This design was run with modified .lib files in place of the original ASAP7 PDK's. Gate delays, capacitances and power were changed (see the excerpt below), so these are not the results of the original ASAP7. The PDK's .lef, .gds and wire RC files are unchanged.

[src/rtl/tailors_intersect.sv]
// tailors_intersect: sparse-row intersection engine.
// Two coordinate/value streams (A and B) are buffered in small FIFOs and
// merged by index. Coinciding indices produce a match beat; every row pair
// produces exactly one beat with out_last=1 (a match beat or an end beat).
// Optional feature macro: TAILORS_STATS_EN adds saturating match/row
// counters on ports match_count and row_count.

// Small synchronous FIFO with extra-bit pointers (full/empty disambiguation).
module tailors_fifo #(
  parameter int WIDTH = 9,
  parameter int DEPTH = 4
) (
  input  logic             clk,
  input  logic             rst_n,
  input  logic             push_i,
  input  logic [WIDTH-1:0] din_i,
  input  logic             pop_i,
  output logic [WIDTH-1:0] dout_o,
  output logic             empty_o,
  output logic             full_o
);

  localparam int PW = $clog2(DEPTH);

  logic [PW:0]      wr_q, wr_d;
  logic [PW:0]      rd_q, rd_d;
  logic [WIDTH-1:0] mem_q [DEPTH];
  logic             do_push;
  logic             do_pop;

  assign empty_o = (wr_q == rd_q);
  assign full_o  = (wr_q[PW] != rd_q[PW]) && (wr_q[PW-1:0] == rd_q[PW-1:0]);
  assign dout_o  = mem_q[rd_q[PW-1:0]];

  // A push into a full FIFO is legal only when a pop frees the slot the same cycle.
  assign do_push = push_i && (!full_o || pop_i);
  assign do_pop  = pop_i && !empty_o;

  // Pointer advance; the low PW bits wrap modulo DEPTH naturally.
  always_comb begin
    wr_d = wr_q + (PW+1)'(do_push);
    rd_d = rd_q + (PW+1)'(do_pop);
  end

  // Pointer registers; reset empties the FIFO immediately.
  always_ff @(posedge clk or negedge rst_n) begin
    if (!rst_n) begin
      wr_q <= '0;
      rd_q <= '0;
    end else begin
      wr_q <= wr_d;
      rd_q <= rd_d;
    end
  end

  // Storage array; contents are don't-care while empty, so no reset.
  always_ff @(posedge clk) begin
    if (do_push) begin
      mem_q[wr_q[PW-1:0]] <= din_i;
    end
  end

endmodule

// Top-level intersection engine.
module tailors_intersect #(
  parameter int WORD_SIZE   = 4,
  parameter int IDX_SIZE    = 4,
  parameter int BUFFER_SIZE = 4
) (
  input  logic                 clk,
  input  logic                 rst_n,
  input  logic                 a_valid,
  output logic                 a_ready,
  input  logic [IDX_SIZE-1:0]  a_idx,
  input  logic [WORD_SIZE-1:0] a_val,
  input  logic                 a_last,
  input  logic                 b_valid,
  output logic                 b_ready,
  input  logic [IDX_SIZE-1:0]  b_idx,
  input  logic [WORD_SIZE-1:0] b_val,
  input  logic                 b_last,
  output logic                 out_valid,
  input  logic                 out_ready,
  output logic [IDX_SIZE-1:0]  out_idx,
  output logic [WORD_SIZE-1:0] out_a,
  output logic [WORD_SIZE-1:0] out_b,
  output logic                 out_match,
  output logic                 out_last
`ifdef TAILORS_STATS_EN
  ,
  output logic [15:0]          match_count,
  output logic [15:0]          row_count
`endif
);

  localparam int EW = IDX_SIZE + WORD_SIZE + 1;

  typedef enum logic [1:0] {
    MERGE   = 2'd0,
    DRAIN_A = 2'd1,
    DRAIN_B = 2'd2
  } state_t;

  state_t state_q, state_d;

  // FIFO plumbing; entries are packed as {idx, val, last}.
  logic [EW-1:0]        a_din, b_din, a_head, b_head;
  logic                 a_empty, b_empty, a_full, b_full;
  logic                 a_push, b_push;
  logic                 pop_a, pop_b;
  logic [IDX_SIZE-1:0]  ah_idx, bh_idx;
  logic [WORD_SIZE-1:0] ah_val, bh_val;
  logic                 ah_last, bh_last;

  // Engine decode.
  logic both_ne, idx_eq, a_lt;
  logic out_load;

  // Beat proposed by the engine this cycle.
  logic                 emit;
  logic [IDX_SIZE-1:0]  emit_idx;
  logic [WORD_SIZE-1:0] emit_a, emit_b;
  logic                 emit_match, emit_last;

  // Output register.
  logic                 out_valid_q;
  logic [IDX_SIZE-1:0]  out_idx_q;
  logic [WORD_SIZE-1:0] out_a_q, out_b_q;
  logic                 out_match_q, out_last_q;

  assign a_ready = !a_full;
  assign b_ready = !b_full;
  assign a_push  = a_valid && a_ready;
  assign b_push  = b_valid && b_ready;
  assign a_din   = {a_idx, a_val, a_last};
  assign b_din   = {b_idx, b_val, b_last};

  tailors_fifo #(.WIDTH(EW), .DEPTH(BUFFER_SIZE)) u_fifo_a (
    .clk     (clk),
    .rst_n   (rst_n),
    .push_i  (a_push),
    .din_i   (a_din),
    .pop_i   (pop_a),
    .dout_o  (a_head),
    .empty_o (a_empty),
    .full_o  (a_full)
  );

  tailors_fifo #(.WIDTH(EW), .DEPTH(BUFFER_SIZE)) u_fifo_b (
    .clk     (clk),
    .rst_n   (rst_n),
    .push_i  (b_push),
    .din_i   (b_din),
    .pop_i   (pop_b),
    .dout_o  (b_head),
    .empty_o (b_empty),
    .full_o  (b_full)
  );

  assign ah_idx  = a_head[EW-1 -: IDX_SIZE];
  assign ah_val  = a_head[WORD_SIZE:1];
  assign ah_last = a_head[0];
  assign bh_idx  = b_head[EW-1 -: IDX_SIZE];
  assign bh_val  = b_head[WORD_SIZE:1];
  assign bh_last = b_head[0];

  assign both_ne = !a_empty && !b_empty;
  assign idx_eq  = (ah_idx == bh_idx);
  assign a_lt    = (ah_idx < bh_idx);

  // The output register can take a new beat when it is empty or being drained.
  assign out_load = !out_valid_q || out_ready;

  // Engine state register.
  always_ff @(posedge clk or negedge rst_n) begin
    if (!rst_n) begin
      state_q <= MERGE;
    end else begin
      state_q <= state_d;
    end
  end

  // Next-state logic; emitting transitions wait for the output register.
  always_comb begin
    state_d = state_q;
    case (state_q)
      MERGE: begin
        if (both_ne) begin
          if (idx_eq) begin
            if (out_load) begin
              if (ah_last && !bh_last) begin
                state_d = DRAIN_B;
              end else if (bh_last && !ah_last) begin
                state_d = DRAIN_A;
              end
            end
          end else if (a_lt) begin
            if (ah_last) begin
              state_d = DRAIN_B;
            end
          end else begin
            if (bh_last) begin
              state_d = DRAIN_A;
            end
          end
        end
      end
      DRAIN_A: begin
        if (!a_empty && ah_last && out_load) begin
          state_d = MERGE;
        end
      end
      DRAIN_B: begin
        if (!b_empty && bh_last && out_load) begin
          state_d = MERGE;
        end
      end
      default: state_d = MERGE;
    endcase
  end

  // Engine outputs: FIFO pops and the beat offered to the output register.
  always_comb begin
    pop_a      = 1'b0;
    pop_b      = 1'b0;
    emit       = 1'b0;
    emit_idx   = '0;
    emit_a     = '0;
    emit_b     = '0;
    emit_match = 1'b0;
    emit_last  = 1'b0;
    case (state_q)
      MERGE: begin
        if (both_ne) begin
          if (idx_eq) begin
            emit       = 1'b1;
            emit_idx   = ah_idx;
            emit_a     = ah_val;
            emit_b     = bh_val;
            emit_match = 1'b1;
            emit_last  = ah_last & bh_last;
            pop_a      = out_load;
            pop_b      = out_load;
          end else if (a_lt) begin
            pop_a = 1'b1;
          end else begin
            pop_b = 1'b1;
          end
        end
      end
      DRAIN_A: begin
        if (!a_empty) begin
          if (ah_last) begin
            emit      = 1'b1;
            emit_last = 1'b1;
            pop_a     = out_load;
          end else begin
            pop_a = 1'b1;
          end
        end
      end
      DRAIN_B: begin
        if (!b_empty) begin
          if (bh_last) begin
            emit      = 1'b1;
            emit_last = 1'b1;
            pop_b     = out_load;
          end else begin
            pop_b = 1'b1;
          end
        end
      end
      default: begin
        pop_a = 1'b0;
        pop_b = 1'b0;
      end
    endcase
  end

  // Output register: loads when free, holds while stalled, clears on reset.
  always_ff @(posedge clk or negedge rst_n) begin
    if (!rst_n) begin
      out_valid_q <= 1'b0;
      out_idx_q   <= '0;
      out_a_q     <= '0;
      out_b_q     <= '0;
      out_match_q <= 1'b0;
      out_last_q  <= 1'b0;
    end else if (out_load) begin
      out_valid_q <= emit;
      if (emit) begin
        out_idx_q   <= emit_idx;
        out_a_q     <= emit_a;
        out_b_q     <= emit_b;
        out_match_q <= emit_match;
        out_last_q  <= emit_last;
      end
    end
  end

  assign out_valid = out_valid_q;
  assign out_idx   = out_idx_q;
  assign out_a     = out_a_q;
  assign out_b     = out_b_q;
  assign out_match = out_match_q;
  assign out_last  = out_last_q;

`ifdef TAILORS_STATS_EN
  logic        out_fire;
  logic [15:0] match_cnt_q, match_cnt_d;
  logic [15:0] row_cnt_q, row_cnt_d;

  assign out_fire = out_valid_q && out_ready;

  // Saturating handshake counters for matches and completed rows.
  always_comb begin
    match_cnt_d = match_cnt_q;
    row_cnt_d   = row_cnt_q;
    if (out_fire && out_match_q && (match_cnt_q != 16'hFFFF)) begin
      match_cnt_d = match_cnt_q + 16'd1;
    end
    if (out_fire && out_last_q && (row_cnt_q != 16'hFFFF)) begin
      row_cnt_d = row_cnt_q + 16'd1;
    end
  end

  // Counter registers.
  always_ff @(posedge clk or negedge rst_n) begin
    if (!rst_n) begin
      match_cnt_q <= '0;
      row_cnt_q   <= '0;
    end else begin
      match_cnt_q <= match_cnt_d;
      row_cnt_q   <= row_cnt_d;
    end
  end

  assign match_count = match_cnt_q;
  assign row_count   = row_cnt_q;
`endif

endmodule

[config.mk]
export PLATFORM = asap7
export DESIGN_NAME = tailors_intersect
export DESIGN_NICKNAME = d
export VERILOG_FILES = /design/src/rtl/tailors_intersect.sv
export SDC_FILE = /design/constraint.sdc
export NUM_CORES = 1
export LEC_CHECK = 0
export CAP_MARGIN = 15
export CORE_UTILIZATION = 40
export CORNER = TC
export CTS_CLUSTER_SIZE = 24
export DETAILED_ROUTE_END_ITERATION = 16
export DONT_BUFFER_PORTS = 1
export PLACE_DENSITY_LB_ADDON = 0.08
export SYNTH_ARGS = -nofsm -noshare
export SYNTH_HDL_FRONTEND = slang
export SYNTH_HIERARCHICAL = 1
export SYNTH_MINIMUM_KEEP_SIZE = 0
export SYNTH_SLANG_ARGS = --single-unit
export TC_NLDM_LIB_FILES = /design/modified/asap7sc7p5t_AO_RVT_TT_nldm_211120.lib /design/modified/asap7sc7p5t_INVBUF_RVT_TT_nldm_220122.lib /design/modified/asap7sc7p5t_OA_RVT_TT_nldm_211120.lib /design/modified/asap7sc7p5t_SIMPLE_RVT_TT_nldm_211120.lib /design/modified/asap7sc7p5t_SEQ_RVT_TT_nldm_220123.lib
[constraint.sdc]
# times in ps, capacitances in fF
create_clock -name clk -period 590 [get_ports clk]
set_clock_uncertainty 5 [all_clocks]
set_input_delay 118 -clock clk [delete_from_list [all_inputs] [get_ports clk]]
set_output_delay 118 -clock clk [all_outputs]
set_load 1 [all_outputs]
[asap7_excerpts/config.mk]
# Excerpt of asap7/config.mk
# The design's config.mk overrides what is set with ?=.
export DONT_USE_CELLS          = *x1p*_ASAP7* *xp*_ASAP7*
export DONT_USE_CELLS          += SDF* ICG*
export IO_PLACER_H             ?= M4
export IO_PLACER_V             ?= M5
export PLACE_DENSITY ?= 0.60
export MIN_ROUTING_LAYER       ?= M2
export MIN_CLK_ROUTING_LAYER   ?= M4
export MAX_ROUTING_LAYER       ?= M7
[asap7_excerpts/tech.lef]
# Excerpt of asap7/lef/asap7_tech_1x_201209.lef
LAYER M2
  TYPE ROUTING ;
  DIRECTION HORIZONTAL ;
  WIDTH 0.018 ;
  PITCH 0.045 0.036 ;
END M2
LAYER M3
  TYPE ROUTING ;
  DIRECTION VERTICAL ;
  PITCH 0.036 ;
  WIDTH 0.018 ;
END M3
LAYER M4
  TYPE ROUTING ;
  DIRECTION HORIZONTAL ;
  PITCH 0.048 ;
  WIDTH 0.024 ;
END M4
LAYER M5
  TYPE ROUTING ;
  DIRECTION VERTICAL ;
  PITCH 0.048 ;
  WIDTH 0.024 ;
END M5
LAYER M6
  TYPE ROUTING ;
  DIRECTION HORIZONTAL ;
  PITCH 0.064 ;
  WIDTH 0.032 ;
END M6
LAYER M7
  TYPE ROUTING ;
  DIRECTION VERTICAL ;
  PITCH 0.064 ;
  WIDTH 0.032 ;
  TYPE ROUTING ;
  DIRECTION VERTICAL ;
END M7
# Excerpt of asap7/lef/asap7sc7p5t_28_R_1x_220121a.lef
SITE asap7sc7p5t
  CLASS CORE ;
  SIZE 0.054 BY 0.270 ;
END asap7sc7p5t
[asap7_excerpts/setRC.tcl]
# Excerpt of asap7/setRC.tcl
# kohm/um and fF/um, for estimates until the routed wires are extracted.
set_layer_rc -layer M2 -resistance 4.62311E-02 -capacitance 1.84542E-01
set_layer_rc -layer M3 -resistance 3.63251E-02 -capacitance 1.53955E-01
set_layer_rc -layer M4 -resistance 2.03083E-02 -capacitance 1.89434E-01
set_layer_rc -layer M5 -resistance 1.93005E-02 -capacitance 1.71593E-01
set_layer_rc -layer M6 -resistance 1.18619E-02 -capacitance 1.76146E-01
set_layer_rc -layer M7 -resistance 1.25311E-02 -capacitance 1.47030E-01
set_wire_rc -signal -resistance 3.23151E-02 -capacitance 1.73323E-01
set_wire_rc -clock -resistance 5.13971E-02 -capacitance 1.44549E-01
[asap7_excerpts/modified/cells.lib]
/* Modified .lib (not the original ASAP7 values) */
/* An excerpt, not the whole library; the values are the modified ones that the flow read. Cells:
   for some kinds of gate, the type with the most total area after synthesis of run 1. Some cells of
   the worst setup path after layout of run 1 are included. Some of that path's arcs have their
   delay table, with only the index points near the path's slews and loads. Where several tables fit
   an arc's edges, the slowest sets its delay; tables that set no delay on this path are left out.
   The other tables are samples, cut to their first index points. Units and nominal conditions, the
   same in each file, are given once. Other cells, attributes and tables are omitted. */
/* /design/modified/asap7sc7p5t_AO_RVT_TT_nldm_211120.lib (modified) */
library (asap7sc7p5t_AO_RVT_TT_nldm_211120) {
  delay_model : table_lookup;
  capacitive_load_unit (1,ff);
  leakage_power_unit : "1pW";
  time_unit : "1ps";
  voltage_unit : "1V";
  input_threshold_pct_fall : 50;
  input_threshold_pct_rise : 50;
  nom_voltage : 0.7;
  output_threshold_pct_fall : 50;
  output_threshold_pct_rise : 50;
  slew_lower_threshold_pct_fall : 10;
  slew_lower_threshold_pct_rise : 10;
  slew_upper_threshold_pct_fall : 90;
  slew_upper_threshold_pct_rise : 90;
  lu_table_template (delay_template_7x7_x1) {
    variable_1 : input_net_transition;
    variable_2 : total_output_net_capacitance;
  }
  power_lut_template (power_template_7x7_x1) {
    variable_1 : input_transition_time;
    variable_2 : total_output_net_capacitance;
  }
  cell (AO21x1_ASAP7_75t_R) {
    area : 0.08748;
    leakage_power () {
      value : 183.213;
    }
    pin (Y) {
      direction : output;
      function : "(A1 * A2) + (B)";
      timing () {
        related_pin : "A2";
        timing_sense : positive_unate;
        timing_type : combinational;
        cell_fall (delay_template_7x7_x1) {
          index_1 ("5, 10");
          index_2 ("2.88, 5.76");
          values ( \
            "16.5589, 22.4435", \
            "17.3649, 23.2531" \
          );
        }
      }
      internal_power () {
        related_pin : "B";
        when : "(!A1 * !A2)";
        rise_power (power_template_7x7_x1) {
          index_1 ("5, 10, 20");
          index_2 ("0.72, 1.44");
          values ( \
            "0.110168, 0.114587", \
            "0.105634, 0.109803", \
            "0.101191, 0.104705" \
          );
        }
      }
    }
    pin (A1) {
      direction : input;
      capacitance : 0.366977;
      rise_capacitance : 0.366977;
      fall_capacitance : 0.361336;
    }
    pin (A2) {
      direction : input;
      capacitance : 0.376213;
      rise_capacitance : 0.376213;
      fall_capacitance : 0.375943;
    }
    pin (B) {
      direction : input;
      capacitance : 0.376686;
      rise_capacitance : 0.372577;
      fall_capacitance : 0.376686;
    }
  }
}
/* /design/modified/asap7sc7p5t_INVBUF_RVT_TT_nldm_220122.lib (modified) */
library (asap7sc7p5t_INVBUF_RVT_TT_nldm_211120) {
  lu_table_template (delay_template_7x7_x1) {
    variable_1 : input_net_transition;
    variable_2 : total_output_net_capacitance;
  }
  power_lut_template (power_template_7x7_x1) {
    variable_1 : input_transition_time;
    variable_2 : total_output_net_capacitance;
  }
  cell (BUFx2_ASAP7_75t_R) {
    area : 0.0729;
    leakage_power () {
      value : 174.625;
    }
    pin (Y) {
      direction : output;
      function : "A";
      timing () {
        related_pin : "A";
        timing_sense : positive_unate;
        timing_type : combinational;
        cell_rise (delay_template_7x7_x1) {
          index_1 ("5, 10, 20");
          index_2 ("1.44, 2.88");
          values ( \
            "11.4832, 13.7314", \
            "12.6886, 14.8896", \
            "14.8792, 17.0951" \
          );
        }
      }
      internal_power () {
        related_pin : "A";
        rise_power (power_template_7x7_x1) {
          index_1 ("5, 10, 20");
          index_2 ("1.44, 2.88, 5.76");
          values ( \
            "0.152938, 0.160252, 0.166856", \
            "0.14973, 0.156437, 0.163916", \
            "0.143054, 0.147335, 0.152137" \
          );
        }
      }
    }
    pin (A) {
      direction : input;
      capacitance : 0.512908;
      rise_capacitance : 0.512908;
      fall_capacitance : 0.512861;
    }
  }
  cell (INVx1_ASAP7_75t_R) {
    area : 0.04374;
    leakage_power () {
      value : 73.1571;
    }
    pin (Y) {
      direction : output;
      function : "!A";
      timing () {
        related_pin : "A";
        timing_sense : negative_unate;
        timing_type : combinational;
        cell_rise (delay_template_7x7_x1) {
          index_1 ("5, 10, 20");
          index_2 ("0.72, 1.44, 2.88");
          values ( \
            "5.94015, 8.46348, 13.3949", \
            "7.48145, 9.98967, 14.8891", \
            "9.97015, 13.131, 18.2016" \
          );
        }
      }
    }
    pin (A) {
      direction : input;
      capacitance : 0.495942;
      rise_capacitance : 0.495942;
      fall_capacitance : 0.495718;
    }
  }
}
/* /design/modified/asap7sc7p5t_OA_RVT_TT_nldm_211120.lib (modified) */
library (asap7sc7p5t_OA_RVT_TT_nldm_211120) {
  lu_table_template (delay_template_7x7_x1) {
    variable_1 : input_net_transition;
    variable_2 : total_output_net_capacitance;
  }
  cell (OA21x2_ASAP7_75t_R) {
    area : 0.10206;
    leakage_power () {
      value : 184.935;
    }
    pin (Y) {
      direction : output;
      function : "(A1 * B) + (A2 * B)";
      timing () {
        related_pin : "A2";
        timing_sense : positive_unate;
        timing_type : combinational;
        cell_fall (delay_template_7x7_x1) {
          index_1 ("10, 20");
          index_2 ("1.44, 2.88");
          values ( \
            "15.8211, 18.0037", \
            "17.8059, 19.9878" \
          );
        }
      }
    }
    pin (A1) {
      direction : input;
      capacitance : 0.416013;
      rise_capacitance : 0.410359;
      fall_capacitance : 0.416013;
    }
    pin (A2) {
      direction : input;
      capacitance : 0.438668;
      rise_capacitance : 0.437943;
      fall_capacitance : 0.438668;
    }
    pin (B) {
      direction : input;
      capacitance : 0.42949;
      rise_capacitance : 0.42949;
      fall_capacitance : 0.423833;
    }
  }
}
/* /design/modified/asap7sc7p5t_SIMPLE_RVT_TT_nldm_211120.lib (modified) */
library (asap7sc7p5t_SIMPLE_RVT_TT_nldm_211120) {
  lu_table_template (delay_template_7x7_x1) {
    variable_1 : input_net_transition;
    variable_2 : total_output_net_capacitance;
  }
  cell (AND4x1_ASAP7_75t_R) {
    area : 0.10206;
    leakage_power () {
      value : 98.5767;
    }
    pin (Y) {
      direction : output;
      function : "(A * B * C * D)";
      timing () {
        related_pin : "C";
        timing_sense : positive_unate;
        timing_type : combinational;
        cell_fall (delay_template_7x7_x1) {
          index_1 ("5, 10, 20");
          index_2 ("2.88, 5.76, 11.52, 23.04");
          values ( \
            "12.0377, 16.9662, 26.6982, 46.1281", \
            "12.9735, 17.8945, 27.634, 47.0614", \
            "14.7889, 19.716, 29.4625, 48.8933" \
          );
        }
      }
    }
    pin (A) {
      direction : input;
      capacitance : 0.481642;
      rise_capacitance : 0.480705;
      fall_capacitance : 0.481642;
    }
    pin (B) {
      direction : input;
      capacitance : 0.447542;
      rise_capacitance : 0.447542;
      fall_capacitance : 0.438347;
    }
    pin (C) {
      direction : input;
      capacitance : 0.444936;
      rise_capacitance : 0.444936;
      fall_capacitance : 0.434233;
    }
    pin (D) {
      direction : input;
      capacitance : 0.459901;
      rise_capacitance : 0.459901;
      fall_capacitance : 0.44939;
    }
  }
  cell (NAND2x1_ASAP7_75t_R) {
    area : 0.08748;
    leakage_power () {
      value : 115.869;
    }
    pin (Y) {
      direction : output;
      function : "(!A) + (!B)";
      timing () {
        related_pin : "A";
        timing_sense : negative_unate;
        timing_type : combinational;
        cell_rise (delay_template_7x7_x1) {
          index_1 ("5, 10, 20");
          index_2 ("0.72, 1.44");
          values ( \
            "6.33003, 8.13819", \
            "7.37642, 9.24394", \
            "9.60793, 11.4402" \
          );
        }
      }
    }
    pin (A) {
      direction : input;
      capacitance : 0.930772;
      rise_capacitance : 0.930772;
      fall_capacitance : 0.896733;
    }
    pin (B) {
      direction : input;
      capacitance : 0.930911;
      rise_capacitance : 0.929512;
      fall_capacitance : 0.930911;
    }
  }
  cell (NOR2x1_ASAP7_75t_R) {
    area : 0.08748;
    leakage_power () {
      value : 113.247;
    }
    pin (Y) {
      direction : output;
      function : "(!A * !B)";
      timing () {
        related_pin : "B";
        timing_sense : negative_unate;
        timing_type : combinational;
        cell_fall (delay_template_7x7_x1) {
          index_1 ("160, 320");
          index_2 ("0.72, 1.44");
          values ( \
            "23.4684, 30.3207", \
            "31.6382, 40.9633" \
          );
        }
      }
    }
    pin (A) {
      direction : input;
      capacitance : 0.881197;
      rise_capacitance : 0.848094;
      fall_capacitance : 0.881197;
    }
    pin (B) {
      direction : input;
      capacitance : 0.895118;
      rise_capacitance : 0.895118;
      fall_capacitance : 0.892945;
    }
  }
  cell (OR4x1_ASAP7_75t_R) {
    area : 0.10206;
    leakage_power () {
      value : 91.4917;
    }
    pin (Y) {
      direction : output;
      function : "(A) + (B) + (C) + (D)";
      timing () {
        related_pin : "A";
        timing_sense : positive_unate;
        timing_type : combinational;
        cell_fall (delay_template_7x7_x1) {
          index_1 ("5, 10");
          index_2 ("11.52, 23.04");
          values ( \
            "60.749, 92.0254", \
            "61.401, 92.7002" \
          );
        }
      }
    }
    pin (A) {
      direction : input;
      capacitance : 0.429246;
      rise_capacitance : 0.429246;
      fall_capacitance : 0.426599;
    }
    pin (B) {
      direction : input;
      capacitance : 0.397336;
      rise_capacitance : 0.389573;
      fall_capacitance : 0.397336;
    }
    pin (C) {
      direction : input;
      capacitance : 0.394399;
      rise_capacitance : 0.386661;
      fall_capacitance : 0.394399;
    }
    pin (D) {
      direction : input;
      capacitance : 0.408407;
      rise_capacitance : 0.39945;
      fall_capacitance : 0.408407;
    }
  }
  cell (TIEHIx1_ASAP7_75t_R) {
    area : 0.04374;
    leakage_power () {
      value : 1.00836;
    }
    pin (H) {
      direction : output;
      function : "1";
    }
  }
  cell (XNOR2x1_ASAP7_75t_R) {
    area : 0.17496;
    pin (Y) {
      direction : output;
      function : "(A * B) + (!A * !B)";
      timing () {
        related_pin : "B";
        timing_sense : positive_unate;
        timing_type : combinational;
        when : "A";
        cell_fall (delay_template_7x7_x1) {
          index_1 ("20, 40, 80");
          index_2 ("0.72, 1.44");
          values ( \
            "15.6602, 17.3332", \
            "19.6621, 21.3659", \
            "25.1929, 26.9558" \
          );
        }
      }
    }
    pin (A) {
      direction : input;
      capacitance : 1.45878;
      rise_capacitance : 1.42691;
      fall_capacitance : 1.45878;
    }
    pin (B) {
      direction : input;
      capacitance : 1.4557;
      rise_capacitance : 1.44522;
      fall_capacitance : 1.4557;
    }
  }
  cell (XNOR2x2_ASAP7_75t_R) {
    area : 0.16038;
    leakage_power () {
      value : 231.806;
    }
    pin (Y) {
      direction : output;
      function : "(A * B) + (!A * !B)";
    }
    pin (A) {
      direction : input;
      capacitance : 0.933749;
      rise_capacitance : 0.929657;
      fall_capacitance : 0.933749;
    }
    pin (B) {
      direction : input;
      capacitance : 0.902734;
      rise_capacitance : 0.902734;
      fall_capacitance : 0.802339;
    }
  }
}
/* /design/modified/asap7sc7p5t_SEQ_RVT_TT_nldm_220123.lib (modified) */
library (asap7sc7p5t_SEQ_RVT_TT_nldm_220123) {
  lu_table_template (delay_template_7x7) {
    variable_1 : input_net_transition;
    variable_2 : total_output_net_capacitance;
  }
  power_lut_template (passive_power_template_7x1) {
    variable_1 : input_transition_time;
  }
  cell (DFFASRHQNx1_ASAP7_75t_R) {
    area : 0.37908;
    pin (QN) {
      direction : output;
      function : "IQN";
      timing () {
        related_pin : "CLK";
        timing_sense : non_unate;
        timing_type : rising_edge;
        cell_rise (delay_template_7x7) {
          index_1 ("10, 20");
          index_2 ("23.04, 46.08");
          values ( \
            "86.1384, 138.026", \
            "87.9755, 140.037" \
          );
        }
      }
    }
    pin (CLK) {
      direction : input;
      capacitance : 0.356432;
      rise_capacitance : 0.356432;
      fall_capacitance : 0.355044;
    }
    pin (D) {
      direction : input;
      capacitance : 0.432493;
      rise_capacitance : 0.432493;
      fall_capacitance : 0.430241;
    }
    pin (RESETN) {
      direction : input;
      capacitance : 0.569638;
      rise_capacitance : 0.569638;
      fall_capacitance : 0.567739;
    }
    pin (SETN) {
      direction : input;
      capacitance : 0.831176;
      rise_capacitance : 0.829475;
      fall_capacitance : 0.831176;
    }
    ff (IQN,IQNN) {
      clear : "!SETN";
      clocked_on : "CLK";
      next_state : "!D";
      preset : "!RESETN";
    }
  }
  cell (DFFHQNx1_ASAP7_75t_R) {
    area : 0.2916;
    leakage_power () {
      value : 323.929;
    }
    pin (QN) {
      direction : output;
      function : "IQN";
    }
    pin (CLK) {
      direction : input;
      capacitance : 0.365547;
      rise_capacitance : 0.36534;
      fall_capacitance : 0.365547;
      internal_power () {
        when : "(!D * !QN)";
        fall_power (passive_power_template_7x1) {
          index_1 ("5, 10, 20");
          values ( \
            "0.533668, 0.530477, 0.524991" \
          );
        }
      }
    }
    pin (D) {
      direction : input;
      capacitance : 0.430293;
      rise_capacitance : 0.430293;
      fall_capacitance : 0.427894;
    }
    ff (IQN,IQNN) {
      clocked_on : "CLK";
      next_state : "!D";
    }
  }
}
The following results are with the modified .lib, not the original.
Word-level counts from Yosys, hierarchy flattened
Memories as Yosys holds them, arrays and structs flattened.
Cells that the tools add are included.
{"block": "word_totals", "mem_bits_rw": 72, "out_inout_bits": 17, "reg_bits": 29, "memories": 2, "elab_cells": 110}
{"memory": "u_fifo_a.mem_q", "words": 4, "width": 9, "rd": 1, "rd_clocked_by_memory_dff": 0, "wr": 1, "line_no": "27", "text": "logic [WIDTH-1:0] mem_q [DEPTH];"}
{"memory": "u_fifo_b.mem_q", "words": 4, "width": 9, "rd": 1, "rd_clocked_by_memory_dff": 0, "wr": 1, "line_no": "27"}
{"block": "classes", "reduce_logical": 28, "n_bitwise": 1, "add_sub_neg": 4, "muxes": 47, "order_cmp": 1, "eq_ne": 16}
{"op": "$mux 4", "n": 9}
{"op": "$mux 1", "n": 23}
{"op": "$mux 2", "n": 10}
{"op": "$logic_and 1x1->1", "n": 15}
{"op": "$add 3x1->3", "n": 4}
{"op": "$ne 4x4->1 const B", "n": 3}
{"op": "$logic_not 1->1", "n": 7}
{"op": "$reduce_and 7->1", "n": 1}
{"op": "$eq 3x3->1", "n": 2}
{"op": "$ne 2x2->1 const B", "n": 3}
{"op": "$pmux 1 s3", "n": 2}
{"op": "$pmux 2 s3", "n": 1}
{"op": "$eq 2x2->1", "n": 2}
{"op": "$eq 4x4->1", "n": 1}
{"op": "$lt 4x4->1", "n": 1}
{"op": "$pmux 1 s2", "n": 2}
{"op": "$logic_or 1x1->1", "n": 3}
{"op": "$ne 3x3->1 const B", "n": 1}
{"op": "$eq 2x1->1 const B", "n": 1}
{"op": "$eq 2x2->1 const B", "n": 1}
{"op": "$logic_not 2->1", "n": 1}
{"op": "$ne 1x1->1", "n": 2}
{"op": "$reduce_and 2->1", "n": 1}
{"op": "$and 1x1->1", "n": 1}

Depth between registers and ports, before layout
Gate-level depths: netlist of run 1.
An unclocked memory read counts as a cell.
{"block": "logic_depth", "word_depth": 10, "ltp_mapped": 19, "ltp_nobuf": 12}

Modules after synthesis
The synthesis of run 1 kept the hierarchy.
{"module": "tailors_fifo", "seq_area_each_um2": 12.772, "area_each_um2": 34.161, "instances": 2, "cells_per_inst": 285}
{"module": "tailors_intersect", "seq_area_each_um2": 6.444, "area_each_um2": 16.767, "instances": 1, "cells_per_inst": 132}

Worst setup path before layout of run 1
Ideal clock, no wire load.
{"block": "synth_timing", "path_kind": "register to register", "startpoint": "reg u_fifo_a.rd_q[0]", "endpoint": "mem u_fifo_a.mem_q[2][0]", "path_slack_ps": 270.6, "setup_time_ps": 2.6, "t_required_ps": 582.4, "t_arrival_ps": 311.8, "path_stages_with_launch": 19, "path_cell_list": "DFFASRHQNx1 -> BUFx6f -> BUFx2 -> BUFx2 -> AO21x1 -> AO21x1 -> BUFx2 -> XNOR2x2 -> AND4x1 -> BUFx6f -> AND2x4 -> OA21x2 -> AO221x1 -> BUFx2 -> INVx1 -> AND4x1 -> OR4x1 -> AO32x1 -> BUFx3"}
{"block": "synth_via", "elab_chain_len": 10, "elab_cells_between_ends": 20, "classes_between": "order compare (1); eq/ne (3); mux (8); reduce/logical (7); memory (1)"}
{"element": "start: declaration", "line_no": "26", "text": "logic [PW:0] rd_q, rd_d;"}
{"element": "start signal: assignment", "line_no": "52", "text": "rd_q <= rd_d;"}
{"element": "$mem_v2 4x9 *"}
{"element": "named net a_head[7]", "line_no": "108", "text": "logic [EW-1:0] a_din, b_din, a_head, b_head;"}
{"element": "$lt 4x4->1", "line_no": "170", "text": "assign a_lt = (ah_idx < bh_idx);"}
{"element": "$mux 1", "line_no": "245", "text": "end else if (a_lt) begin"}
{"element": "$mux 1 *", "line_no": "236", "text": "if (idx_eq) begin"}
{"element": "$mux 1 *", "line_no": "235", "text": "if (both_ne) begin"}
{"element": "$pmux 1 s2 *", "line_no": "233", "text": "case (state_q)"}
{"element": "named net pop_a", "line_no": "111", "text": "logic pop_a, pop_b;"}
{"element": "$logic_or 1x1->1 *", "line_no": "36", "text": "assign do_push = push_i && (!full_o || pop_i);"}
{"element": "$logic_and 1x1->1 *", "line_no": "36"}
{"element": "$mux 1 *", "line_no": "58", "text": "if (do_push) begin"}
{"element": "$mux 1 (implied by the code) *", "line_no": "59", "text": "mem_q[wr_q[PW-1:0]] <= din_i;"}
{"element": "end: declaration", "line_no": "27"}
Mark *: on every way through the listed nets, which the timed path passes. The rest lies on a longest branch.

Final worst setup path of run 1
{"block": "layout_timing", "startpoint": "reg u_fifo_a.rd_q[0]", "endpoint": "reg u_fifo_a.wr_q[2]"}
{"block": "layout_via", "elab_chain_len": 9, "elab_cells_between_ends": 19, "classes_between": "add/sub (1); order compare (1); eq/ne (3); mux (6); reduce/logical (7); memory (1)"}
{"element": "$mem_v2 4x9 *"}
{"element": "named net a_head[6]", "line_no": "108"}
{"element": "$lt 4x4->1", "line_no": "170"}
{"element": "$mux 1", "line_no": "245"}
{"element": "$mux 1 *", "line_no": "236"}
{"element": "$mux 1 *", "line_no": "235"}
{"element": "$pmux 1 s2 *", "line_no": "233"}
{"element": "$logic_or 1x1->1 *", "line_no": "36"}
{"element": "$logic_and 1x1->1 *", "line_no": "36"}
{"element": "$add 3x1->3 *", "line_no": "41", "text": "wr_d = wr_q + (PW+1)'(do_push);"}
{"element": "named net u_fifo_a.wr_d[2]", "line_no": "25", "text": "logic [PW:0] wr_q, wr_d;"}
{"element": "end signal: assignment", "line_no": "51", "text": "wr_q <= wr_d;"}
{"element": "end: declaration", "line_no": "25"}
Marks and branches as above.
A chain may end at the register's enable or synchronous reset.

The excerpt's cells in the synthesized netlist of run 1
{"cell": "DFFHQNx1", "n": 72, "area_um2": 20.995}
{"cell": "DFFASRHQNx1", "n": 29, "area_um2": 10.993}
{"cell": "BUFx2", "n": 86, "area_um2": 6.269}
{"cell": "AO21x1", "n": 63, "area_um2": 5.511}
{"cell": "INVx1", "n": 107, "area_um2": 4.680}
{"cell": "AND4x1", "n": 32, "area_um2": 3.266}
{"cell": "OA21x2", "n": 25, "area_um2": 2.552}
{"cell": "OR4x1", "n": 24, "area_um2": 2.449}
{"cell": "NAND2x1", "n": 26, "area_um2": 2.274}
{"cell": "NOR2x1", "n": 24, "area_um2": 2.100}
{"cell": "XNOR2x2", "n": 13, "area_um2": 2.085}
{"cell": "XNOR2x1", "n": 3, "area_um2": 0.525}
{"cell": "TIEHIx1", "n": 3, "area_um2": 0.131}
{"cell": "types not in the excerpt (21)", "n": 195, "area_um2": 21.258}
{"cell": "all cells", "n": 702, "area_um2": 85.089}

Cell delays on the worst setup path of the routed design of run 1
Loads are pin plus wire capacitance. Wire resistance can move a delay away from a plain table lookup.
{"block": "layout_launch", "path_kind": "register to register", "launch_clock_arrival_ps": 41.7}
{"cell": "DFFASRHQNx1", "arc": "CLK->QN", "edge_in_out": "rise->rise", "input_wire_delay_ps": 0.0, "input_transition_ps": 17.9, "load_fF": 33.02, "cell_delay_ps": 103.1, "t_out_ps": 144.8}
{"cell": "NOR2x1", "arc": "B->Y", "edge_in_out": "rise->fall", "input_wire_delay_ps": 14.3, "input_transition_ps": 188.3, "load_fF": 0.53, "cell_delay_ps": 23.0, "t_out_ps": 182.1}
{"cell": "AO21x1", "arc": "B->Y", "edge_in_out": "fall->fall", "input_wire_delay_ps": 0.0, "input_transition_ps": 27.1, "load_fF": 0.44, "cell_delay_ps": 15.2, "t_out_ps": 197.3}
{"cell": "AO21x1", "arc": "A2->Y", "edge_in_out": "fall->fall", "input_wire_delay_ps": 0.0, "input_transition_ps": 7.2, "load_fF": 4.30, "cell_delay_ps": 19.6, "t_out_ps": 216.9}
{"cell": "XNOR2x1", "arc": "B->Y", "edge_in_out": "fall->fall", "input_wire_delay_ps": 0.5, "input_transition_ps": 21.8, "load_fF": 0.49, "cell_delay_ps": 15.5, "t_out_ps": 232.9}
{"cell": "AND4x1", "arc": "C->Y", "edge_in_out": "fall->fall", "input_wire_delay_ps": 0.0, "input_transition_ps": 8.1, "load_fF": 5.92, "cell_delay_ps": 17.2, "t_out_ps": 250.1}
{"cell": "AND2x4", "arc": "B->Y", "edge_in_out": "fall->fall", "input_wire_delay_ps": 1.2, "input_transition_ps": 24.3, "load_fF": 8.17, "cell_delay_ps": 15.4, "t_out_ps": 266.6}
{"cell": "OA21x2", "arc": "A2->Y", "edge_in_out": "fall->fall", "input_wire_delay_ps": 0.6, "input_transition_ps": 10.5, "load_fF": 0.41, "cell_delay_ps": 14.4, "t_out_ps": 281.6}
{"cell": "AO221x1", "arc": "C->Y", "edge_in_out": "fall->fall", "input_wire_delay_ps": 0.0, "input_transition_ps": 5.0, "load_fF": 1.15, "cell_delay_ps": 19.2, "t_out_ps": 300.8}
{"cell": "OR4x1", "arc": "A->Y", "edge_in_out": "fall->fall", "input_wire_delay_ps": 0.1, "input_transition_ps": 9.2, "load_fF": 15.81, "cell_delay_ps": 68.9, "t_out_ps": 369.8}
{"cell": "AND3x1", "arc": "C->Y", "edge_in_out": "fall->fall", "input_wire_delay_ps": 3.2, "input_transition_ps": 104.2, "load_fF": 7.32, "cell_delay_ps": 30.4, "t_out_ps": 403.3}
{"cell": "XNOR2x2", "arc": "B->Y", "edge_in_out": "fall->rise", "input_wire_delay_ps": 0.5, "input_transition_ps": 29.6, "load_fF": 0.48, "cell_delay_ps": 22.7, "t_out_ps": 426.5}
{"block": "layout_path_end", "t_arrival_ps": 426.5, "t_required_ps": 617.3, "path_slack_ps": 190.8}

The following results are with the modified .lib, not the original.
==> summary.txt, run 1 <==
Die
  – Die Y: 16.58 µm
  – Core Area: 207.9 µm²
  – I/O Pins: 40
  – Die W: around 17 µm
  – Starting Density: 0.4093
  – DIE AREA: 275.0 µm²
  – Row cnt: 53

Detailed routing
  – Routed Antenna Nets: 0
  – Vias per inst: between 7 and 8
  – Routed WL: 1672 µm
  – Initial drt markers: approximately 150
  – Drt first pass iters: 4
  – DR vias: 5243
  – Post-DR wirelength/cell: 2.358 µm
  – Post-route DRC violation count: 0

Setup path
  – Required time worst endpoint: around 620 ps
  – Critical-path cell with the highest stage delay: DFFASRHQNx1
  – Critical Path Start Type: register
  – Max Fanout on Critical Path: 42
  – Worst R2R End: u_fifo_a/wr_q[2]
  – R2R depth: 11
  – Worst R2R Start: u_fifo_a/rd_q[0]
  – Most repeated library cell on the critical path: AO21x1
  – Worst EP arrival: about 430 ps
  – CP cell instances: NOR2x1 > AO21x1 > AO21x1 > XNOR2x1 > AND4x1 > AND2x4 > OA21x2 > AO221x1 > OR4x1 > AND3x1 > XNOR2x2
  – Worst stage delay on the critical path: 103 ps
  – Worst Setup End Kind: register
  – Crit Path Category: register to register
  – Flop2flop setup slack: 191 ps

GRT
  – Vias in the first global route: 4613
  – Grt ovf: 0
  – Largest net degree at the start of global routing: between 40 and 50
  – GR Util All Layers: 0.07283
  – First-pass GRT wire length: 2550 µm

Yosys
  – Sequential area share after synthesis: 0.3759
  – Number of synthesized register bits: 101
  – Async S/R FF share, synth: 0.2871
  – Most common cell in the netlist: INVx1
  – Yosys warning count: 34
  – Synth area leaders: DFFHQNx1, DFFASRHQNx1, BUFx2
  – Top_reg_cell synth: DFFHQNx1
  – Post-synth top cells: INVx1, BUFx2, DFFHQNx1
  – Gate Count Post-Synth: 702
  – Leading area contributor after synthesis: DFFHQNx1
  – Proportion of netlist area held by the largest area contributor: 0.2467
  – Synthesized area: 85.09 µm²
  – Post-synthesis area per instance: 0.1212 µm²
  – Yosys cell types: 34

Clock tree
  – Setup repair bufs after CTS: 0
  – Num CTS Buffers: 9
  – H-Tree Depth: 3
  – CTS tree: done
  – Worst skew pair latency: about 43 ps
  – Clock tree buffer depth: 2
  – Hold_buf cts: 0
  – Post-cts resize count: 0
  – Clock sink count: 101
  – Reg clk slew, reported paths: 18 ps
  – Clock root cell: BUFx4

Worst hold path
  – Min-Delay Endpoint: u_fifo_a/mem_q[2][3]
  – Hold Startpoint: u_fifo_a/mem_q[2][3]
  – Worst hold path type: register to register
  – Worst Hold Depth: 1

Finish
  – Final #Nets: 621
  – Area Growth Syn to Fin: -6.289%
  – Sequential cell area: 31.99 µm²
  – Area of the multi-input gates: 36.30 µm²
  – Layout cell share with drive strength beyond 1: 0.1808
  – Filler Cell Count: 1061
  – # diodes: 0

STA
  – Final setup TNS: 0 ps
  – Worst-Margin Slew: 189.8 ps
  – Final Hold Vio Count: 0
  – Max-slew violations: 0
  – Fin crit period: 399.2 ps
  – Final Cycle Share: 0.6766
  – F_max: 2505 MHz
  – Rel. slew slack: 0.4069
  – Final setup vio count: 0
  – Unrepaired setup endpoints after global routing: false

Placement
  – Port Buffer Count: 0
  – GP Congestion: 0.5773
  – Post-DP HPWL: around 1200 µm

Run status
  – Status: finished clean

Run
  – Max_cap viols: 0
routing by layer:
| metal | up-vias | wire (µm) | GRT usage | share of wire |
|---|---|---|---|---|
| M1 | 2032 | - | - | - |
| M6 | 0 | 0 | 0 | 0 |
| M5 | 0 | 49 | 0.01995 | 0.029 |
| M2 | 2894 | 737 | 0.1846 | 0.44 |
| M3 | 278 | 755 | 0.1328 | 0.45 |
| M7 | - | 0 | 0 | 0 |
| M4 | 39 | 129 | 0.01956 | 0.077 |
worst max-delay path by stage:
stage	end	startpoint	slack, ps
2_1_floorplan	u_fifo_a/mem_q[2][0]	u_fifo_a/rd_q[0]	271
4_1_cts	u_fifo_a/wr_q[2]	u_fifo_a/rd_q[0]	196
3_3_place_gp	u_fifo_a/wr_q[2]	u_fifo_a/rd_q[0]	205
5_1_grt	u_fifo_a/wr_q[2]	u_fifo_a/rd_q[0]	173
3_5_place_dp	u_fifo_a/wr_q[2]	u_fifo_a/rd_q[0]	199
6_report	u_fifo_a/wr_q[2]	u_fifo_a/rd_q[0]	191
critical path: cells and delay by family, from the launching register on:
| family | cells | cell delay (ps) |
|---|---|---|
| and+or+nand+nor | 5 | 155 |
| DFF | 1 | 103 |
| AOI/OAI and AO/OA | 4 | 68 |
| xor gates and xnor gates | 2 | 38 |
stage by stage:
stage            util  setup slack (ps)  instance area [µm²]  hold WS [ps]  instances
6_report       0.3836             190.8                79.74         22.73        709
5_1_grt        0.3836             172.9                79.74         23.72        709
4_1_cts        0.3836             196.4                79.74         22.88        709
3_5_place_dp   0.3724             198.8                77.42         22.94        693
3_3_place_gp   0.3724             205.4                77.42         22.76        693
2_1_floorplan       -             270.6                86.23         21.79        728
registers in the layout (all words and copies together), names as in the netlist, 4 cells and up:
name / flops
u_fifo_b/mem_q: 36
out_a: 4
u_fifo_a/mem_q: 36
out_b: 4
out_idx: 4
cells by family (layout without fill, tap and decap cells):
family                 Yosys count  after routing  share of synthesized area
AO/OA/AOI/OAI                  170            170                     0.2094
XOR/XNOR                        23             23                    0.04421
buffers and inverters          249            124                     0.1959
flip-flops                     101            101                     0.3759
other                            3             29                   0.001542
AND/OR/NAND/NOR                156            156                     0.1731
cell usage in the layout (no fill, tap or decap), drive strengths merged:
cell | netlist | routed
INV | 107 | 110
DFFHQN | 72 | 72
AO21 | 63 | 63
AO32 | 41 | 41
AND4 | 32 | 32
DFFASRHQN | 29 | 29
TIEHI | 3 | 29
NAND2 | 26 | 26
AND2 | 26 | 26
OA21 | 25 | 25
NOR2 | 24 | 24
OR4 | 24 | 24
OA211 | 18 | 18
XNOR2 | 16 | 16
AOI21 | 14 | 14
BUF | 142 | 14
OR3 | 9 | 9
AND3 | 8 | 8
XOR2 | 7 | 7
OR2 | 3 | 3
OAI21 | 3 | 3
AO33 | 2 | 2
OR5 | 2 | 2
NOR3 | 2 | 2
AO22 | 1 | 1
OAI22 | 1 | 1
AO221 | 1 | 1
AOI211 | 1 | 1
area by class of cell:
type | instances | area share
Multi-Input combinational cell | 349 | 0.4553
Sequential cell | 101 | 0.4012
Tie cell | 29 | 0.01591
Inverter | 107 | 0.05869
Timing Repair Buffer | 1 | 0.001097
Clock buffer | 13 | 0.02542
Tap cell | 106 | 0.03876
Clock inverter | 3 | 0.003657
Power of run 1 is not shown: default switching activity piles up to over one toggle a cycle in this logic, so the estimate is an artifact.
==> inputs of run 2 (changes only) <==
==> constraint.sdc (replaced) <==
# times in ps, capacitances in fF
create_clock -name clk -period 320 [get_ports clk]
set_clock_uncertainty 5 [all_clocks]
set_input_delay 64 -clock clk [delete_from_list [all_inputs] [get_ports clk]]
set_output_delay 64 -clock clk [all_outputs]
set_load 1 [all_outputs]
The following results are with the modified .lib, not the original.
==> run 2 against run 1 <==
- count of clock-buffer cells in the layout down 2
- critical path depth up 2
- die area unchanged
- first-iteration DRC count down 12%
- final cell count up 1.7%
- utilization up 0.29 points
- sequential share of layout area down 0.31 points
- hold slack worse by 18 ps
- non-clock buffer count up 12
- maximum frequency up 29%
- design area up 0.77%
- flip-flop and latch count unchanged
==> summary.txt, run 2 (synthesized netlist as in run 1, its figures left out) <==
STA
  – Rel. slew slack: 0.8189 (was 0.4069)
  – Final setup TNS: 0 ps (unchanged)
  – Final Cycle Share: 0.9633 (was 0.6766)
  – Final Hold Vio Count: 0 (unchanged)
  – Fin crit period: 308.3 ps (was 399.2 ps)
  – Unrepaired setup endpoints after global routing: false (unchanged)
  – Final setup vio count: 0 (unchanged)
  – F_max: 3244 MHz (was 2505 MHz)
  – Worst-Margin Slew: 57.97 ps (was 189.8 ps)
  – Max-slew violations: 0 (unchanged)

GRT
  – Largest net degree at the start of global routing: 30 (was 43)
  – Grt ovf: 0 (unchanged)
  – Vias in the first global route: 4678 (was 4613)
  – First-pass GRT wire length: 2549 µm (was 2550 µm)
  – GR Util All Layers: 0.07308 (was 0.07283)

Worst hold path
  – Worst hold path type: input port to asynchronous set/reset pin (was register to register)

Clock tree
  – Clock tree buffer depth: 2 (unchanged)
  – Worst skew pair latency: 43 ps (about the same)
  – Setup repair bufs after CTS: 0 (unchanged)
  – Num CTS Buffers: 9 (unchanged)
  – Reg clk slew, reported paths: 18 ps (about the same)
  – CTS tree: done (unchanged)
  – H-Tree Depth: 3 (unchanged)
  – Clock sink count: 101 (unchanged)
  – Clock root cell: BUFx4 (unchanged)

Placement
  – Inst Count DP: 704 (was 693)
  – Post-DP HPWL: 1186 µm (was 1182 µm)
  – GP Congestion: 0.5910 (was 0.5773)
  – Port Buffer Count: 0 (unchanged)

Detailed routing
  – Post-DR wirelength/cell: 2.337 µm (was 2.358 µm)
  – DR vias: 5342 (was 5243)
  – Routed Antenna Nets: 0 (unchanged)
  – Routed WL: 1685 µm (was 1672 µm)
  – Post-route DRC violation count: 0 (unchanged)
  – Drt first pass iters: 4 (unchanged)
  – Vias per inst: 7.409 (was 7.395)
  – Initial drt markers: 130 (was 147)

Finish
  – Layout cell share with drive strength beyond 1: 0.2000 (was 0.1808)
  – Final #Nets: 633 (was 621)
  – Non-filler instance count after layout: 721 (was 709)
  – Area Growth Syn to Fin: -5.569% (was -6.289%)
  – Most frequent cells in the layout: INVx1, DFFHQNx1, AO21x1, AO32x1, AND4x1 (unchanged)
  – # diodes: 0 (unchanged)
  – Commonest non-fill, non-tap cell in the layout: INVx1 (unchanged)

Setup path
  – Worst R2R Start: u_fifo_b/rd_q[0] (was u_fifo_a/rd_q[0])
  – Crit path to: u_fifo_a/mem_q[2][5] (was u_fifo_a/wr_q[2])
  – Max Fanout on Critical Path: 18 (was 42)
  – Worst EP arrival: 342 ps (was 427 ps)
  – Crit Path Category: register to register (unchanged)
  – Worst R2R End: u_fifo_a/mem_q[2][5] (was u_fifo_a/wr_q[2])
  – Worst Setup End Kind: register (unchanged)
  – Required time worst endpoint: 354 ps (was 617 ps)
  – R2R depth: 13 (was 11)
  – Flop2flop setup slack: 12 ps (was 191 ps)
  – Critical Path Start Type: register (unchanged)
  – Crit path from: u_fifo_b/rd_q[0] (was u_fifo_a/rd_q[0])

Die
  – Row cnt: 53 (unchanged)
  – Die Y: 16.58 µm (unchanged)
  – Die W: 16.58 µm (unchanged)
  – Starting Density: 0.4093 (unchanged)
  – Core Area: 207.9 µm² (unchanged)
  – DIE AREA: 275.0 µm² (unchanged)
  – I/O Pins: 40 (unchanged)

Run status
  – Status: finished clean (unchanged)

Run
  – Max_cap viols: 0 (unchanged)
[run 2: cell count changes in the layout (fill, tap and decap cells not counted), moves of 2 or more]
cell / previous run / this run
INVx3: 0 / 3
OR4x1: 24 / 22
OR4x2: 0 / 2
BUFx3: 1 / 11
[run 2: repair_timing]
action / in CTS / in global routing
resized for setup: 0 / 3
hold endpoints to repair: 0 / 2
hold buffers: 0 / 1
setup endpoints to repair: 0 / 9
[run 2: critical path: stages (launching register included)]
cell and delay [ps]:
DFFASRHQNx1 31, BUFx3 20, NAND2x1 7, OA211x2 21, AO21x1 17, XNOR2x2 22, AND4x1 27, AND2x4 16
OA21x2 13, AO221x1 12, INVx1 15, AND4x1 18, OR4x2 48, AO32x1 20
[run 2: layer usage]
metal	share of wire	wire [µm]	vias to the layer above	GRT usage
M3	0.44	734	274	0.1298
M1	-	-	2055	-
M5	0.039	66	0	0.02636
M6	0	0	0	0
M2	0.46	773	2972	0.1854
M4	0.066	111	41	0.01773
M7	0	0	-	0
[run 2: worst min-delay path by stage]
stage / startpoint / to / slack, ps / depth (start not counted)
2_1_floorplan: u_fifo_a/mem_q[2][3] / u_fifo_a/mem_q[2][3] / 22 / 1
3_3_place_gp: u_fifo_b/mem_q[2][6] / u_fifo_b/mem_q[2][6] / 23 / 1
3_5_place_dp: u_fifo_b/mem_q[2][6] / u_fifo_b/mem_q[2][6] / 23 / 1
4_1_cts: rst_n / u_fifo_a/wr_q[1] / 2 / 0
5_1_grt: rst_n / u_fifo_a/rd_q[2] / 1 / 0
6_report: rst_n / u_fifo_a/rd_q[2] / 5 / 0
[run 2: layout make-up]
type / count / area, µm²
Fill cell: 1018 / 127.5
Tap cell: 106 / 3.091
Clock inverter: 5 / 0.3499
Sequential cell: 101 / 31.99
Tie cell: 29 / 1.268
Clock buffer: 11 / 1.443
Inverter: 107 / 4.680
Multi-Input combinational cell: 349 / 36.35
Timing Repair Buffer: 13 / 1.181
[run 2: per-stage QoR]
step           area [µm²]  setup WS [ps]  utilization  hold WS, ps
4_1_cts             80.23          11.90       0.3860        1.681
2_1_floorplan       86.23         0.6290            -        21.79
6_report            80.35          11.73       0.3865        4.529
3_5_place_dp        78.44          16.15       0.3774        22.84
5_1_grt             80.35         0.6705       0.3865        1.369
3_3_place_gp        78.44          19.79       0.3774        22.51
Power of run 2 is left out for the same reason.
==> inputs of run 3 (changes only) <==
--- a/config.mk
+++ b/config.mk
@@ -5,13 +5,12 @@
 export SDC_FILE = /design/constraint.sdc
 export NUM_CORES = 1
 export LEC_CHECK = 0
-export CAP_MARGIN = 15
+export CAP_MARGIN = 20
 export CORE_UTILIZATION = 40
 export CORNER = TC
 export CTS_CLUSTER_SIZE = 24
 export DETAILED_ROUTE_END_ITERATION = 16
 export DONT_BUFFER_PORTS = 1
-export PLACE_DENSITY_LB_ADDON = 0.08
 export SYNTH_ARGS = -nofsm -noshare
 export SYNTH_HDL_FRONTEND = slang
 export SYNTH_HIERARCHICAL = 1
==> constraint.sdc (replaced) <==
# times in ps, capacitances in fF
create_clock -name clk -period 320 [get_ports clk]
set_clock_uncertainty 5 [all_clocks]
set_input_delay 32 -clock clk [delete_from_list [all_inputs] [get_ports clk]]
set_output_delay 32 -clock clk [all_outputs]
set_load 1 [all_outputs]
The following results are with the modified .lib, not the original.
==> run 3 against run 2 <==
- critical path depth unchanged
- sequential share of layout area decreased by 1.4 points
- via count increased by 3.2%
- setup slack got worse by 8.9 ps
- hold slack got worse by 1.1 ps
- routed wire length decreased by 3.4%
- largest cell class unchanged
==> summary.txt, run 3 (synthesized netlist as in run 1, its figures left out) <==
Detailed routing
  – Initial drt markers: 133 (was 130)
  – Post-route DRC violation count: 0 (unchanged)
  – Drt first pass iters: 4 (unchanged)
  – Post-DR wirelength/cell: 2.169 µm (was 2.337 µm)
  – Routed Antenna Nets: 0 (unchanged)
  – Routed WL: 1627 µm (was 1685 µm)
  – DR vias: 5511 (was 5342)
  – Vias per inst: 7.348 (was 7.409)

GRT
  – Vias in the first global route: 4952 (was 4678)
  – Grt peak-use layer: M2 (unchanged)
  – Routing usage on M3: 0.1418 (was 0.1298)
  – Largest net degree at the start of global routing: 43 (was 30)
  – Grt M2 use: 0.1604 (was 0.1854)
  – First-pass GRT wire length: 2529 µm (was 2549 µm)
  – Grt ovf: 0 (unchanged)
  – GR Util All Layers: 0.07093 (was 0.07308)
  – GR Util M4: 0.01998 (was 0.01773)

Placement
  – GP Congestion: 0.5396 (was 0.5910)
  – Port Buffer Count: 0 (unchanged)
  – Post-DP HPWL: 1134 µm (was 1186 µm)

Clock tree
  – Clock root cell: BUFx4 (unchanged)
  – Clock sink count: 101 (unchanged)
  – H-Tree Depth: 3 (unchanged)
  – Num CTS Buffers: 9 (unchanged)
  – Worst skew pair latency: 43 ps (about the same)
  – Reg clk slew, reported paths: 19 ps (was 18 ps)
  – CTS tree: done (unchanged)
  – Clock tree buffer depth: 2 (unchanged)

Finish
  – Area Growth Syn to Fin: -2.039% (was -5.569%)
  – Area of the multi-input gates: 36.35 µm² (unchanged)
  – Most frequent cells in the layout: INVx1, DFFHQNx1, AO21x1, AO32x1, AND4x1 (unchanged)
  – # diodes: 0 (unchanged)
  – Sequential cell area: 31.99 µm² (unchanged)
  – Final #Nets: 662 (was 633)
  – Layout cell share with drive strength beyond 1: 0.2376 (was 0.2000)
  – Filler Cell Count: 1005 (was 1018)
  – Commonest non-fill, non-tap cell in the layout: INVx1 (unchanged)

Die
  – Core Area: 207.9 µm² (unchanged)
  – Row cnt: 53 (unchanged)
  – DIE AREA: 275.0 µm² (unchanged)
  – Die Y: 16.58 µm (unchanged)
  – I/O Pins: 40 (unchanged)
  – Die W: 16.58 µm (unchanged)
  – Starting Density: 0.4093 (unchanged)

Worst hold path
  – Hold Startpoint: b_val[3]
  – Worst hold path type: input port to register (was input port to asynchronous set/reset pin)
  – Min-Delay Endpoint: u_fifo_b/mem_q[3][4]
  – Worst Hold Depth: 2

Run status
  – Status: finished clean (unchanged)

Setup path
  – CP delay by family, top: simple AND/OR/NAND/NOR gates (unchanged)
  – Critical-path cell with the highest stage delay: OR4x2 (unchanged)
  – Crit path buf inv count: 2 (unchanged)
  – Required time worst endpoint: 355 ps (was 354 ps)
  – Crit Path Category: register to register (unchanged)
  – Instance count on the critical path: 13 (unchanged)
  – CP cell instances: BUFx10 > NAND2x1 > OA211x2 > AO21x1 > XNOR2x2 > AND4x1 > AND2x4 > OA21x2 > AO221x1 > INVx1 > AND4x2 > OR4x2 > AO32x1 (was BUFx3 > NAND2x1 > OA211x2 > AO21x1 > XNOR2x2 > AND4x1 > AND2x4 > OA21x2 > AO221x1 > INVx1 > AND4x1 > OR4x2 > AO32x1)
  – R2R depth: 13 (unchanged)
  – Max Fanout on Critical Path: 42 (was 18)
  – Worst EP arrival: 352 ps (was 342 ps)
  – Worst R2R Start: u_fifo_b/rd_q[0] (unchanged)
  – Worst R2R End: u_fifo_a/mem_q[0][7] (was u_fifo_a/mem_q[2][5])
  – Flop2flop setup slack: 3 ps (was 12 ps)
  – Crit path from: u_fifo_b/rd_q[0] (unchanged)
  – Worst Setup End Kind: register (unchanged)
  – Worst stage delay on the critical path: 48 ps (about the same)
  – Critical Path Start Type: register (unchanged)

STA
  – Final Cycle Share: 0.9911 (was 0.9633)
  – Final setup vio count: 0 (unchanged)
  – Final setup TNS: 0 ps (unchanged)
  – Hold Slack: 3.407 ps (was 4.529 ps)
  – Rel. slew slack: 0.7593 (was 0.8189)
  – Worst-Margin Slew: 77.03 ps (was 57.97 ps)
  – Fin crit period: 317.1 ps (was 308.3 ps)
  – Max-slew violations: 0 (unchanged)
  – F_max: 3153 MHz (was 3244 MHz)
  – Final Hold Vio Count: 0 (unchanged)
  – Unrepaired setup endpoints after global routing: false (unchanged)

Run
  – Max_cap viols: 0 (unchanged)
==> run 3: what timing repair did <==
action	CTS	global route
setup buffers	0	0
resized for setup	0	3
setup endpoints to repair	0	25
hold buffers	20	10
endpoints found under the hold margin	83	13
==> run 3: metrics by stage <==
| stage | util | cell area [µm²] | std cells | setup WS [ps] |
|---|---|---|---|---|
| after floorplan | - | 86.23 | 728 | 0.6290 |
| after global placement | 0.3779 | 78.56 | 704 | 16.06 |
| after detailed placement | 0.3779 | 78.56 | 704 | 9.010 |
| after CTS | 0.3973 | 82.58 | 740 | 6.513 |
| after global routing | 0.4010 | 83.35 | 750 | 0.05268 |
| final | 0.4010 | 83.35 | 750 | 2.855 |
==> run 3: area by class of cell <==
class	count	share of cell area
Tap cell	106	0.03708
Sequential cell	101	0.3838
Inverter	107	0.05615
Tie cell	29	0.01522
Multi-Input combinational cell	349	0.4361
Timing Repair Buffer	42	0.04093
Clock buffer	13	0.02501
Clock inverter	3	0.005772
==> run 3: metal layers <==
| metal | vias up | wire, µm |
|---|---|---|
| M3 | 277 | 801 |
| M5 | 0 | 48 |
| M2 | 3077 | 642 |
| M1 | 2113 | - |
| M6 | 0 | 0 |
| M7 | - | 0 |
| M4 | 44 | 134 |
==> run 3: how the worst max path moves through the flow <==
stage	end	slack [ps]
finish	u_fifo_a/mem_q[0][7]	3
global route	u_fifo_a/mem_q[0][5]	0.05
CTS	u_fifo_a/mem_q[0][7]	7
detailed placement	u_fifo_a/mem_q[0][1]	9
global placement	u_fifo_a/mem_q[0][1]	16
floorplan	u_fifo_a/mem_q[2][0]	0.6
Power of run 3 is left out for the same reason.
